### src/rtl/seg_scan_if.sv
// Load/status/display bundle between the reaction-timer control logic and
// the seven-segment scanner. master = timer side, slave = display side.
interface seg_scan_if #(
  parameter int WIDTH = 11
);
  logic             load;
  logic [WIDTH-1:0] value;
  logic [1:0]       mode;
  logic             busy;
  logic [6:0]       codeout;
  logic [7:0]       seg;

  modport master (
    output load, value, mode,
    input  busy, codeout, seg
  );

  modport slave (
    input  load, value, mode,
    output busy, codeout, seg
  );
endinterface

### src/rtl/seg_scan_display.sv
// Binary-to-BCD (double-dabble) converter feeding a 4-digit multiplexed
// seven-segment scanner. Optional macro SEG_SCAN_LZB_EN enables leading-zero blanking.
module seg_scan_display #(
  parameter int CLK_HZ  = 50_000_000,
  parameter int SCAN_HZ = 1000,
  parameter int WIDTH   = 11           // legal range 4..14
) (
  input  logic      clk,
  input  logic      clr,
  seg_scan_if.slave bus
);

  localparam int DWELL = CLK_HZ / SCAN_HZ;
  localparam int PW    = (DWELL > 1) ? $clog2(DWELL) : 1;
  localparam int CW    = $clog2(WIDTH + 1);

  typedef enum logic [1:0] {
    IDLE  = 2'b00,
    SHIFT = 2'b01,
    DONE  = 2'b10
  } state_t;

  typedef enum logic [1:0] {
    MODE_BLANK = 2'b00,
    MODE_NUM   = 2'b01,
    MODE_DASH  = 2'b10,
    MODE_LAMP  = 2'b11
  } mode_t;

  state_t           state, state_nxt;
  logic [WIDTH-1:0] sh;
  logic [15:0]      acc, acc_adj;
  logic             ovf;
  logic [CW-1:0]    cnt;
  mode_t            mode_ld, mode_q, mode_nxt;
  logic [3:0]       dig     [4];
  logic [3:0]       dig_nxt [4];

  logic [PW-1:0]    presc;
  logic [1:0]       idx, idx_nxt;
  logic             tc;
  logic             lz;
  logic [6:0]       code_nxt, codeout_q;
  logic [7:0]       seg_nxt, seg_q;

  function automatic logic [6:0] seg7(input logic [3:0] d);
    logic [6:0] c;
    case (d)
      4'd0:    c = 7'h3F;
      4'd1:    c = 7'h06;
      4'd2:    c = 7'h5B;
      4'd3:    c = 7'h4F;
      4'd4:    c = 7'h66;
      4'd5:    c = 7'h6D;
      4'd6:    c = 7'h7D;
      4'd7:    c = 7'h07;
      4'd8:    c = 7'h7F;
      4'd9:    c = 7'h6F;
      default: c = 7'h00;
    endcase
    return c;
  endfunction

  // ---------------------------------------------------------------- FSM
  // NOTE: sequential state uses non-blocking (<=) so every register samples
  // pre-edge values; blocking here would create order-dependent races.
  always_ff @(posedge clk or negedge clr) begin
    if (!clr) state <= IDLE;
    else      state <= state_nxt;
  end

  // NOTE: every combinational output gets a default before the case so no
  // path leaves it unassigned, which would infer a latch.
  always_comb begin
    state_nxt = state;
    unique case (state)
      IDLE:    if (bus.load) state_nxt = SHIFT;
      SHIFT:   if (cnt == CW'(1)) state_nxt = DONE;
      DONE:    state_nxt = IDLE;
      default: state_nxt = IDLE;
    endcase
  end

  always_comb begin
    bus.busy = (state == SHIFT) || (state == DONE);
  end

  // ----------------------------------------------------------- datapath
  // Add-3 correction on each BCD nibble ahead of the shift.
  always_comb begin
    acc_adj = acc;
    for (int i = 0; i < 4; i++) begin
      if (acc[4*i +: 4] >= 4'd5) acc_adj[4*i +: 4] = acc[4*i +: 4] + 4'd3;
    end
  end

  always_ff @(posedge clk or negedge clr) begin
    if (!clr) begin
      sh      <= '0;
      acc     <= '0;
      ovf     <= 1'b0;
      cnt     <= '0;
      mode_ld <= MODE_BLANK;
    end else begin
      unique case (state)
        IDLE: if (bus.load) begin
          sh      <= bus.value;
          acc     <= '0;
          ovf     <= 1'b0;
          cnt     <= CW'(WIDTH);
          mode_ld <= mode_t'(bus.mode);
        end
        SHIFT: begin
          // A bit leaving the thousands nibble is a carry into a fifth
          // digit, i.e. the value exceeds 9999; keep it sticky.
          acc <= {acc_adj[14:0], sh[WIDTH-1]};
          ovf <= ovf | acc_adj[15];
          sh  <= {sh[WIDTH-2:0], 1'b0};
          cnt <= cnt - CW'(1);
        end
        default: ;
      endcase
    end
  end

  // Display register and mode take effect together on the DONE edge.
  always_comb begin
    mode_nxt = mode_q;
    for (int i = 0; i < 4; i++) dig_nxt[i] = dig[i];
    if (state == DONE) begin
      mode_nxt = mode_ld;
      for (int i = 0; i < 4; i++) dig_nxt[i] = ovf ? 4'd9 : acc[4*i +: 4];
    end
  end

  // ------------------------------------------------------------ scanner
  assign tc      = (presc == PW'(DWELL - 1));
  assign idx_nxt = tc ? idx + 2'd1 : idx;

  always_comb begin
    lz = 1'b0;
`ifdef SEG_SCAN_LZB_EN
    lz = (idx_nxt != 2'd0);
    for (int j = 0; j < 4; j++) begin
      if (j >= int'(idx_nxt) && dig_nxt[j] != 4'd0) lz = 1'b0;
    end
`endif
  end

  // Encode from next-state values so codeout and seg share one register
  // stage and switch on the same edge.
  always_comb begin
    seg_nxt  = {4'hF, ~(4'b0001 << idx_nxt)};
    code_nxt = 7'h00;
    unique case (mode_nxt)
      MODE_BLANK: code_nxt = 7'h00;
      MODE_NUM:   code_nxt = lz ? 7'h00 : seg7(dig_nxt[idx_nxt]);
      MODE_DASH:  code_nxt = 7'h40;
      MODE_LAMP:  code_nxt = 7'h7F;
      default:    code_nxt = 7'h00;
    endcase
  end

  // NOTE: the 4-entry display register is reset like any other flop; it is
  // tiny and must read 0 out of reset, unlike a RAM that would be left unreset.
  always_ff @(posedge clk or negedge clr) begin
    if (!clr) begin
      presc     <= '0;
      idx       <= '0;
      mode_q    <= MODE_BLANK;
      for (int i = 0; i < 4; i++) dig[i] <= '0;
      seg_q     <= 8'hFF;
      codeout_q <= 7'h00;
    end else begin
      presc     <= tc ? '0 : presc + PW'(1);
      idx       <= idx_nxt;
      mode_q    <= mode_nxt;
      for (int i = 0; i < 4; i++) dig[i] <= dig_nxt[i];
      seg_q     <= seg_nxt;
      codeout_q <= code_nxt;
    end
  end

  assign bus.seg     = seg_q;
  assign bus.codeout = codeout_q;

endmodule

### src/flat_wrapper.sv
// flat-port wrapper written by rule: the top's interface ports become plain ports
module seg_scan_display_flat 
#(
  parameter int CLK_HZ  = 50_000_000,
  parameter int SCAN_HZ = 1000,
  parameter int WIDTH   = 11                               
)
  (clk, clr, bus_load, bus_value, bus_mode, bus_busy, bus_codeout, bus_seg);
  seg_scan_if #(.WIDTH(WIDTH)) bus_i ();
  input  logic clk;
  input  logic clr;
  input wire logic [$bits(bus_i.load)-1:0] bus_load;
  input wire logic [$bits(bus_i.value)-1:0] bus_value;
  input wire logic [$bits(bus_i.mode)-1:0] bus_mode;
  output wire logic [$bits(bus_i.busy)-1:0] bus_busy;
  output wire logic [$bits(bus_i.codeout)-1:0] bus_codeout;
  output wire logic [$bits(bus_i.seg)-1:0] bus_seg;
  assign bus_i.load = bus_load;
  assign bus_i.value = bus_value;
  assign bus_i.mode = bus_mode;
  assign bus_busy = bus_i.busy;
  assign bus_codeout = bus_i.codeout;
  assign bus_seg = bus_i.seg;
  seg_scan_display #(.CLK_HZ(CLK_HZ), .SCAN_HZ(SCAN_HZ), .WIDTH(WIDTH)) u_core (.clk(clk), .clr(clr), .bus(bus_i));
endmodule
### config.mk
export PLATFORM = ihp-sg13g2
export DESIGN_NAME = seg_scan_display_flat
export DESIGN_NICKNAME = d
export VERILOG_FILES = /design/src/rtl/seg_scan_if.sv /design/src/rtl/seg_scan_display.sv /design/src/flat_wrapper.sv
export SDC_FILE = /design/constraint.sdc
export NUM_CORES = 1
export LEC_CHECK = 0
export ABC_CLOCK_PERIOD_IN_PS = 4100
export BUFFER_PORTS_ARGS = -buffer_cell sg13g2_buf_2
export CORE_MARGIN = 20
export CORE_UTILIZATION = 25
export CTS_CLUSTER_SIZE = 7
export DETAILED_ROUTE_END_ITERATION = 16
export GPL_TIMING_DRIVEN = 1
export RECOVER_POWER = 100
export REMOVE_ABC_BUFFERS = 1
export SLEW_MARGIN = 20
export SYNTH_ARGS = -nofsm -noshare
export SYNTH_HDL_FRONTEND = slang
export SYNTH_SLANG_ARGS = --single-unit
### constraint.sdc
create_clock -name clk -period 4.1 [get_ports clk]
set_input_delay 0 -clock clk [delete_from_list [all_inputs] [get_ports clk]]
set_output_delay 0 -clock clk [all_outputs]
set_load 0.02 [all_outputs]
### Word-level counts from Yosys, hierarchy flattened

Memories as Yosys holds them, arrays and structs flattened.
Cells that the tools add are included.

| word-level totals | value |
|---|---|
| register bits after elaboration | 83 |
| memory bits (read-only) | 112 |
| memories kept | 1 |

Memories:

| name | words | width | read ports | clocked after memory_dff | wr ports | line | RTL |
|---|---|---|---|---|---|---|---|
| (name not given) | 16 | 7 | 1 | 0 | 0 | seg_scan_display.sv:48 | `case (d)` |

| operators by class | value |
|---|---|
| add/sub/neg operators | 7 |
| magnitude comparators | 5 |
| eq/ne operators | 9 |
| shift operators | 1 |
| multiplexer cells | 27 |
| bitwise logic cells | 3 |
| reductions and logical operators | 7 |

Operators with widths:

| kind | number |
|---|---|
| two-way mux 16 bit | 3 |
| two-way mux 4 bit | 11 |
| one-hot mux 16 bit (2 select lines) | 1 |
| one-hot mux 7 bit (4 select lines) | 1 |
| one-hot mux 11 bit (2 select lines) | 1 |
| adder 16 x 1 -> 16 bit, second input constant | 1 |
| adder 4 x 2 -> 4 bit, second input constant | 4 |
| == test 16 bit, second input constant | 1 |
| >= comparator 4 x 3 -> 1 bit, second input constant | 4 |
| two-way mux 11 bit | 1 |
| binary-select mux 4 bit (select 2 bit) | 1 |
| two-way mux 2 bit | 4 |
| one-hot mux 4 bit (2 select lines) | 1 |
| == test 2 bit, second input constant | 3 |
| AND reduction 2 bit | 3 |
| == test 2 x 1 -> 1 bit, second input constant | 2 |
| == test 4 x 1 -> 1 bit, second input constant | 1 |
| zero test 2 bit | 2 |
| NOT 4 bit | 1 |
| one-hot mux 2 bit (2 select lines) | 1 |
| left shift 1 x 2 -> 4 bit, first input constant | 1 |
| subtractor 4 x 1 -> 4 bit, second input constant | 1 |
| >= comparator 3 bit, second input constant | 1 |
| NOT 2 -> 3 bit | 1 |
| 8 further kinds | 8 |

### Longest topological paths before layout

Gate-level depths: netlist of run 1.
An unclocked memory read counts as a cell.

| depth | value |
|---|---|
| word-level depth | 8 |
| depth in mapped cells | 11 |
| depth with buffers taken out | 8 |

### Worst setup path after synthesis of run 1

Ideal clock, no wire load.

| timing | value |
|---|---|
| path type | reg2reg |
| from | register u_core.presc[0] |
| to | register u_core.codeout_q[3] (netlist: u_core.bus.codeout[3]) |
| library setup time | 0.138 ns |
| arrival time | 1.550 ns |
| path slack | 2.411 ns |
| stages on the path, launching flop included | 10 |
| cell sequence | dfrbpq_1 -> nand4_1 -> or4_1 -> buf_4 -> o21ai_1 -> a21oi_2 -> nor4_2 -> nand2b_1 -> o21ai_1 -> a221oi_1 |

| between the ends | value |
|---|---|
| word-level cells in the longest chain between the ends | 8 |

Ends and longest elaborated chain:

| what | line | RTL |
|---|---|---|
| start: declaration | seg_scan_display.sv:39 | `logic [PW-1:0] presc;` |
| start signal: assignment | seg_scan_display.sv:175 | `presc <= tc ? '0 : presc + PW'(1);` |
| == test 16 bit | seg_scan_display.sv:137 | `assign tc = (presc == PW'(DWELL - 1));` |
| two-way mux 2 bit | seg_scan_display.sv:138 | `assign idx_nxt = tc ? idx + 2'd1 : idx;` |
| NOT 2 -> 3 bit (not written as such) | seg_scan_display.sv:157 | `MODE_NUM: code_nxt = lz ? 7'h00 : seg7(dig_nxt[idx_nxt]);` |
| binary-select mux 4 bit (select 2 bit) | seg_scan_display.sv:157 |  |
| two-way mux 4 bit (not written as such) (2 in a row) | seg_scan_display.sv:157 |  |
| memory (16 x 7 bit) | n/a |  |
| one-hot mux 7 bit (4 select lines) | seg_scan_display.sv:155 | `unique case (mode_nxt)` |
| named net u_core.code_nxt[3] | seg_scan_display.sv:43 | `logic [6:0] code_nxt, codeout_q;` |
| end signal: assignment | seg_scan_display.sv:180 | `codeout_q <= code_nxt;` |
| end: declaration | seg_scan_display.sv:43 |  |

The timed path passes the listed nets, and every way through them passes these cells. The select of a mux whose other input is x is not followed.
A chain may end at the register's enable or synchronous reset.

### Worst setup path after layout of run 1

| timing | value |
|---|---|
| from | register u_core.presc[10] |
| to | register u_core.codeout_q[5] (netlist: u_core.bus.codeout[5]) |

The elaborated chain is that of the path after synthesis.

==> results of run 1 <==
==> worst reg2reg max path, stage by stage (launching register included) <==
cell	delay, ps
dfrbpq_1	200
nor4_1	230
nand4_1	410
nor2_1	400
nor3_1	130
nor4_1	480
nor2_1	250
a221oi_1	200
nor2_1	60
==> through the flow <==
step | setup WS [ps] | hold slack [ps] | power [mW] | utilization (%) | cells
2_1_floorplan | 2006 | 97.01 | 1.797 | - | 429
3_3_place_gp | 2068 | 186.7 | 1.948 | 26.51 | 490
3_5_place_dp | 2018 | 190.3 | 1.955 | 26.51 | 490
4_1_cts | 2004 | 238.1 | 2.831 | 30.09 | 535
5_1_grt | 1324 | 245.1 | 2.933 | 29.84 | 535
6_report | 1612 | 262.2 | 2.801 | 29.84 | 535
==> layer usage <==
metal   routed length, um  global-route usage, %  vias up  share of wire, %
Metal4                154                0.04801        0               1.3
Metal2               6726                  9.832     1462                55
Metal1                  -                      -     1743                 -
Metal3               5336                  5.854       36                44
Metal5                  0                      0        -                 0
==> cell families (layout without fill, tap and decap cells) <==
family,count (synthesis),in the layout,synth area share (%)
and+or+nand+nor,174,174,20.06
AOI/OAI and AO/OA,95,95,12.09
DFF,83,83,52.83
buffers and inverters,63,139,6.342
xor gates and xnor gates,20,20,3.772
muxes,20,20,4.809
other,1,4,0.09430
==> what timing repair did <==
item	4_1_cts	5_1_grt
resized for setup	0	0
hold buffers	15	0
endpoints found under the hold margin	15	0
==> path summary, 6_finish.rpt <==
path | startpoint | to | slack [ps]
min in group asynchronous | clr | u_core.sh[1]$_DFFE_PN0P_ | 270
max | u_core.presc[10]$_DFF_PN0_ | u_core.bus.codeout[5]$_DFF_PN0_ | 1610
min | bus_mode[1] | u_core.mode_ld[1]$_DFFE_PN0P_ | 260
min reg2reg | u_core.sh[3]$_DFFE_PN0P_ | u_core.sh[3]$_DFFE_PN0P_ | 280
max in group asynchronous | clr | u_core.bus.codeout[4]$_DFF_PN0_ | 2890
max reg2reg | u_core.presc[10]$_DFF_PN0_ | u_core.bus.codeout[5]$_DFF_PN0_ | 1610
==> report_power, final <==
part	internal, mW	switching [mW]	total, mW
Combinational	0.223	0.276	0.499
Clock	0.593	0.262	0.857
Sequential	1.36	0.0885	1.45
Total	2.17	0.627	2.80
==> cell usage in the layout (no fill, tap or decap), drive strengths merged <==
cell,n
nand2,45
a21oi,24
nor2b,16
xnor2,11
dlygate4sd3,15
mux2,20
nor4,9
inv,46
nor3,7
and2,13
nand3,9
or4,1
or3,1
nand2b,12
xor2,9
a22oi,13
a221oi,3
tiehi,4
buf,78
nor2,40
dfrbpq,83
or2,10
and3,1
nand4,8
and4,2
a21o,5
o21ai,50
==> flip-flops by register name, summed over array words and instances (netlist names) <==
name                count
u_core.acc             16
u_core.bus.codeout      7
u_core.bus.seg          4
u_core.cnt              4
u_core.dig             16
u_core.idx              2
u_core.mode_ld          2
u_core.mode_q           2
u_core.ovf              1
u_core.presc           16
u_core.sh              11
u_core.state            2
==> final cells by class <==
cell class | count | area (sq um) | share of cell area (%)
clock inverter | 13 | 70.76 | 0.7956
sequential | 83 | 4066 | 45.72
inverter | 33 | 179.6 | 2.020
multi-input combinational | 309 | 3086 | 34.70
clock buffer | 17 | 749.3 | 8.425
timing repair buffer | 76 | 713.1 | 8.017
tie | 4 | 29.03 | 0.3264
==> impl_metrics.json, run 1 <==
{
  "syn_area_per_cell_sq_um": 16.88,
  "worstPathArrival_ps": 2660,
  "skew_ps": 8.813,
  "cts_tree": "built",
  "critPathSlowestCell": "nor4_1",
  "post-synth-top-count-cell": "dfrbpq_1",
  "slowest_delay_ps": 480,
  "boundaryPins": 32,
  "remaining_drc_errors": 0,
  "endpoint_kind": "flop",
  "core_area_sq_um": 29800,
  "cts_buffer_depth": 2,
  "r2r_cells": 8,
  "cp_num_buf_inv": 0,
  "drtAntennaViolNets": 0,
  "grt_pass1_wl_um": 20270,
  "place_area_sq_um": 7902,
  "std_cell_rows": 45,
  "path_cells": "nor4_1 > nand4_1 > nor2_1 > nor3_1 > nor4_1 > nor2_1 > a221oi_1 > nor2_1",
  "start_util_pct": 25.83,
  "p_leak_nw": 1356,
  "die_h_um": 215.5,
  "grt_pass1_vias": 3360,
  "die-area_sq_um": 46420,
  "clock_latency_ps": 300,
  "cts_buffers": 17,
  "synth_cell_types": 37,
  "tightest_slew_ps": 592.2,
  "p_per_area_nw_per_um2": 315.0,
  "synthCells": 456,
  "ys_seq_area_share_pct": 52.83,
  "cp_max_fo": 8,
  "yosysWarnings": 1,
  "gp_congestion": 0.4631,
  "synth_top_area_share_pct": 52.83,
  "finalHoldViolCount": 0,
  "hold_depth": 3,
  "status": "complete, but fails checks",
  "clk_pin_slew_ps": 30,
  "post-cts-setup-buffer-count": 0,
  "synth_seq_cells": 83,
  "antenna_found_initial": 0,
  "path_common_cell": "nor2_1",
  "cap_violations": 0,
  "wire_per_inst_um": 22.84,
  "max_slew_margin_pct": 76.38,
  "vdd_drop_max_mv": 4.711,
  "syn_area_sq_um": 7697,
  "hpwl_um": 9237,
  "n_tap_cell": 0,
  "cpLargestDelayFamily": "simple AND/OR/NAND/NOR gates",
  "track_usage_pct": 3.825,
  "layout_min_cycle_time_ps": 2488,
  "die_w_um": 215.5,
  "crit_required_ps": 4270,
  "synth_area_leader_cell": "dfrbpq_1",
  "syn_to_final_growth_pct": 15.56,
  "dr.pass1.iters": 4,
  "timing.final.crit_share_pct": 60.68,
  "slew_violations": 0,
  "nets": 540,
  "criticalPathCategory": "flop to flop",
  "crit_cells": 8,
  "n_antenna_cell": 0,
  "grt_max_degree": 17,
  "fillers": 1974,
  "wl_um": 12220,
  "drt_iter0_drc": 128,
  "max_freq_mhz": 401.9,
  "clockRootBuffer": "buf_8",
  "grt_setup_unrepaired": "false",
  "hp-class": "input port to flop",
  "drv_fanout": 1,
  "fin_area_sq_um": 8894,
  "synthTopCellsByCount": "83 x dfrbpq_1, 50 x o21ai_1, 42 x nand2_1",
  "synthFlopType": "dfrbpq_1",
  "htree_levels": 4,
  "synthTopCellsByArea": "dfrbpq_1 53%, o21ai_1 5.9%, nand2_1 4.0%, mux2_1 3.8%, nor2_1 3.6%",
  "violations": "max-fanout violations",
  "vias": 3241,
  "setup_viol": 0,
  "numPortBuffers": 27,
  "overflow": 0,
  "fin_setup_tns_ps": 0,
  "cts_sinks": 83,
  "startpoint_type": "flop",
  "viasPerCell": 6.058,
  "drive_gt1_share_pct": 7.850
}
Note: power is estimated with default switching activity, not from simulation.
==> run 2, diff against run 1 <==
--- a/config.mk
+++ b/config.mk
@@ -5,7 +5,7 @@
 export SDC_FILE = /design/constraint.sdc
 export NUM_CORES = 1
 export LEC_CHECK = 0
-export ABC_CLOCK_PERIOD_IN_PS = 4100
+export ABC_CLOCK_PERIOD_IN_PS = 2100
 export BUFFER_PORTS_ARGS = -buffer_cell sg13g2_buf_2
 export CORE_MARGIN = 20
 export CORE_UTILIZATION = 25
==> constraint.sdc (replaced) <==
create_clock -name clk -period 2.1 [get_ports clk]
set_input_delay 0 -clock clk [delete_from_list [all_inputs] [get_ports clk]]
set_output_delay 0 -clock clk [all_outputs]
set_load 0.02 [all_outputs]
==> impl_metrics.json, run 2 (same netlist as run 1, synthesis figures left out) <==
{
  "status": "complete, but fails checks",
  "violations": "max-fanout violations",
  "wl_metal4_um": 131,
  "drive_gt1_share_pct": 9.108,
  "grt_pass1_vias": 3409,
  "vdd_drop_max_mv": 4.511,
  "min_to": "u_core.mode_ld[1]$_DFFE_PN0P_",
  "drv_fanout": 1,
  "hold_start": "bus_mode[1]",
  "worst_hold_slack_ps": 264.2,
  "critPathSlowestCell": "and4_1",
  "tightest_slew_ps": 343.9,
  "std_cell_rows": 45,
  "place_area_sq_um": 7920,
  "cap_violations": 0,
  "path_cells": "nand4_1 > buf_1 > nor4_2 > nand2_1 > buf_1 > a21oi_1 > and4_1 > nand2_2 > o21ai_1 > a221oi_1",
  "skew_ps": 5.801,
  "path_common_cell": "buf_1",
  "clockRootBuffer": "buf_8",
  "max_slew_margin_pct": 86.29,
  "htree_levels": 4,
  "grt_max_degree": 17,
  "core_area_sq_um": 29800,
  "die_w_um": 215.5,
  "reg2reg_setup_slack_ps": 190,
  "n_antenna_cell": 0,
  "top_layer": "Metal5",
  "grt_setup_unrepaired": "false",
  "fin_area_sq_um": 8970,
  "die-area_sq_um": 46420,
  "die_h_um": 215.5,
  "overflow": 0,
  "grt_pass1_wl_um": 20670,
  "cts_buffers": 17,
  "layout_min_cycle_time_ps": 1906,
  "final_common_cell": "dfrbpq_1",
  "hpwl_um": 9191,
  "startpoint_type": "flop",
  "hp-class": "input port to flop",
  "p_per_area_nw_per_um2": 610.1,
  "final_cell_mix": "83 x dfrbpq_1, 50 x o21ai_1, 48 x buf_1",
  "fin_setup_tns_ps": 0,
  "boundaryPins": 32,
  "hold_depth": 3,
  "largest_registers": "u_core.acc x16, u_core.dig x16, u_core.presc x16",
  "vias": 3287,
  "cts_buffer_depth": 2,
  "syn_to_final_growth_pct": 16.55,
  "final_util_pct": 30.10,
  "drt_iter0_drc": 73,
  "finalHoldViolCount": 0,
  "gp_congestion": 0.4676,
  "cts_sinks": 83,
  "wl_metal2_um": 6872,
  "criticalPathCategory": "flop to flop",
  "drtAntennaViolNets": 0,
  "cp_max_fo": 7,
  "rr_endpoint": "u_core.bus.codeout[3]$_DFF_PN0_",
  "rr_startpoint": "u_core.presc[0]$_DFF_PN0_",
  "numPortBuffers": 27,
  "slew_violations": 0,
  "endpoint_kind": "flop",
  "clock_latency_ps": 290,
  "max_freq_mhz": 524.6,
  "route.metal3.wl_um": 5431,
  "viasPerCell": 6.110,
  "wl_um": 12440,
  "wire_per_inst_um": 23.13,
  "track_usage_pct": 3.866,
  "crit_required_ps": 2260,
  "cts_tree": "built",
  "n_tap_cell": 0,
  "r2r_cells": 10,
  "clk_pin_slew_ps": 30,
  "remaining_drc_errors": 0,
  "timing.final.crit_share_pct": 90.77,
  "dr.pass1.iters": 4,
  "slowest_delay_ps": 280,
  "start_util_pct": 25.83,
  "nets": 543,
  "p_leak_nw": 1351,
  "setup_viol": 0,
  "cts_resized": 0,
  "antenna_found_initial": 0,
  "worstPathArrival_ps": 2060
}
[run 2: metal layers]
| metal | vias to the layer above | track usage, % |
|---|---|---|
| Metal4 | 3 | 0 |
| Metal5 | - | 0 |
| Metal1 | 1742 | - |
| Metal3 | 40 | 6.162 |
| Metal2 | 1502 | 9.669 |
[run 2: critical path: cells and delay by family (launching register included)]
kind,cells,cell delay (ps)
simple gates,5,890
buf+inv,2,320
flops,1,220
compound gates,3,330
[run 2: timing repair]
| item | 4_1_cts | 5_1_grt |
|---|---|---|
| hold buffers | 16 | 0 |
| hold endpoints to repair | 17 | 0 |
| setup buffers | 0 | 0 |
[run 2: worst max-delay path by stage]
stage,start,end,cells past startpoint
global route,u_core.presc[0]$_DFF_PN0_,u_core.bus.codeout[5]$_DFF_PN0_,10
CTS,u_core.presc[0]$_DFF_PN0_,u_core.bus.codeout[3]$_DFF_PN0_,10
floorplan,u_core.state[0]$_DFFE_PN0P_,u_core.bus.codeout[0]$_DFF_PN0_,8
global placement,u_core.presc[0]$_DFF_PN0_,u_core.bus.codeout[3]$_DFF_PN0_,10
detailed placement,u_core.presc[0]$_DFF_PN0_,u_core.bus.codeout[3]$_DFF_PN0_,10
finish,u_core.presc[0]$_DFF_PN0_,u_core.bus.codeout[3]$_DFF_PN0_,10
[run 2: layout make-up]
type | count | area [sq um]
clock inverters | 13 | 70.76
multi-input cells | 309 | 3130
fillers | 1978 | 20830
repair buffers | 79 | 745.7
inverters | 33 | 179.6
tie cells | 4 | 29.03
flip-flops and latches | 83 | 4066
clock buffers | 17 | 749.3
[run 2: power breakdown]
part           switching, mW  internal (mW)  total [mW]
Sequential             0.185           2.65        2.84
Combinational          0.533          0.438       0.970
Clock                  0.508           1.16        1.67
Total                   1.23           4.25        5.47
[run 2: through the flow]
step | std cells | setup WS [ps] | power [mW]
final | 538 | 193.9 | 5.472
after global routing | 538 | 34.15 | 5.736
after CTS | 538 | 219.4 | 5.526
after detailed placement | 492 | 243.6 | 3.815
after global placement | 492 | 237.6 | 3.801
after floorplan | 429 | 6.189 | 3.508
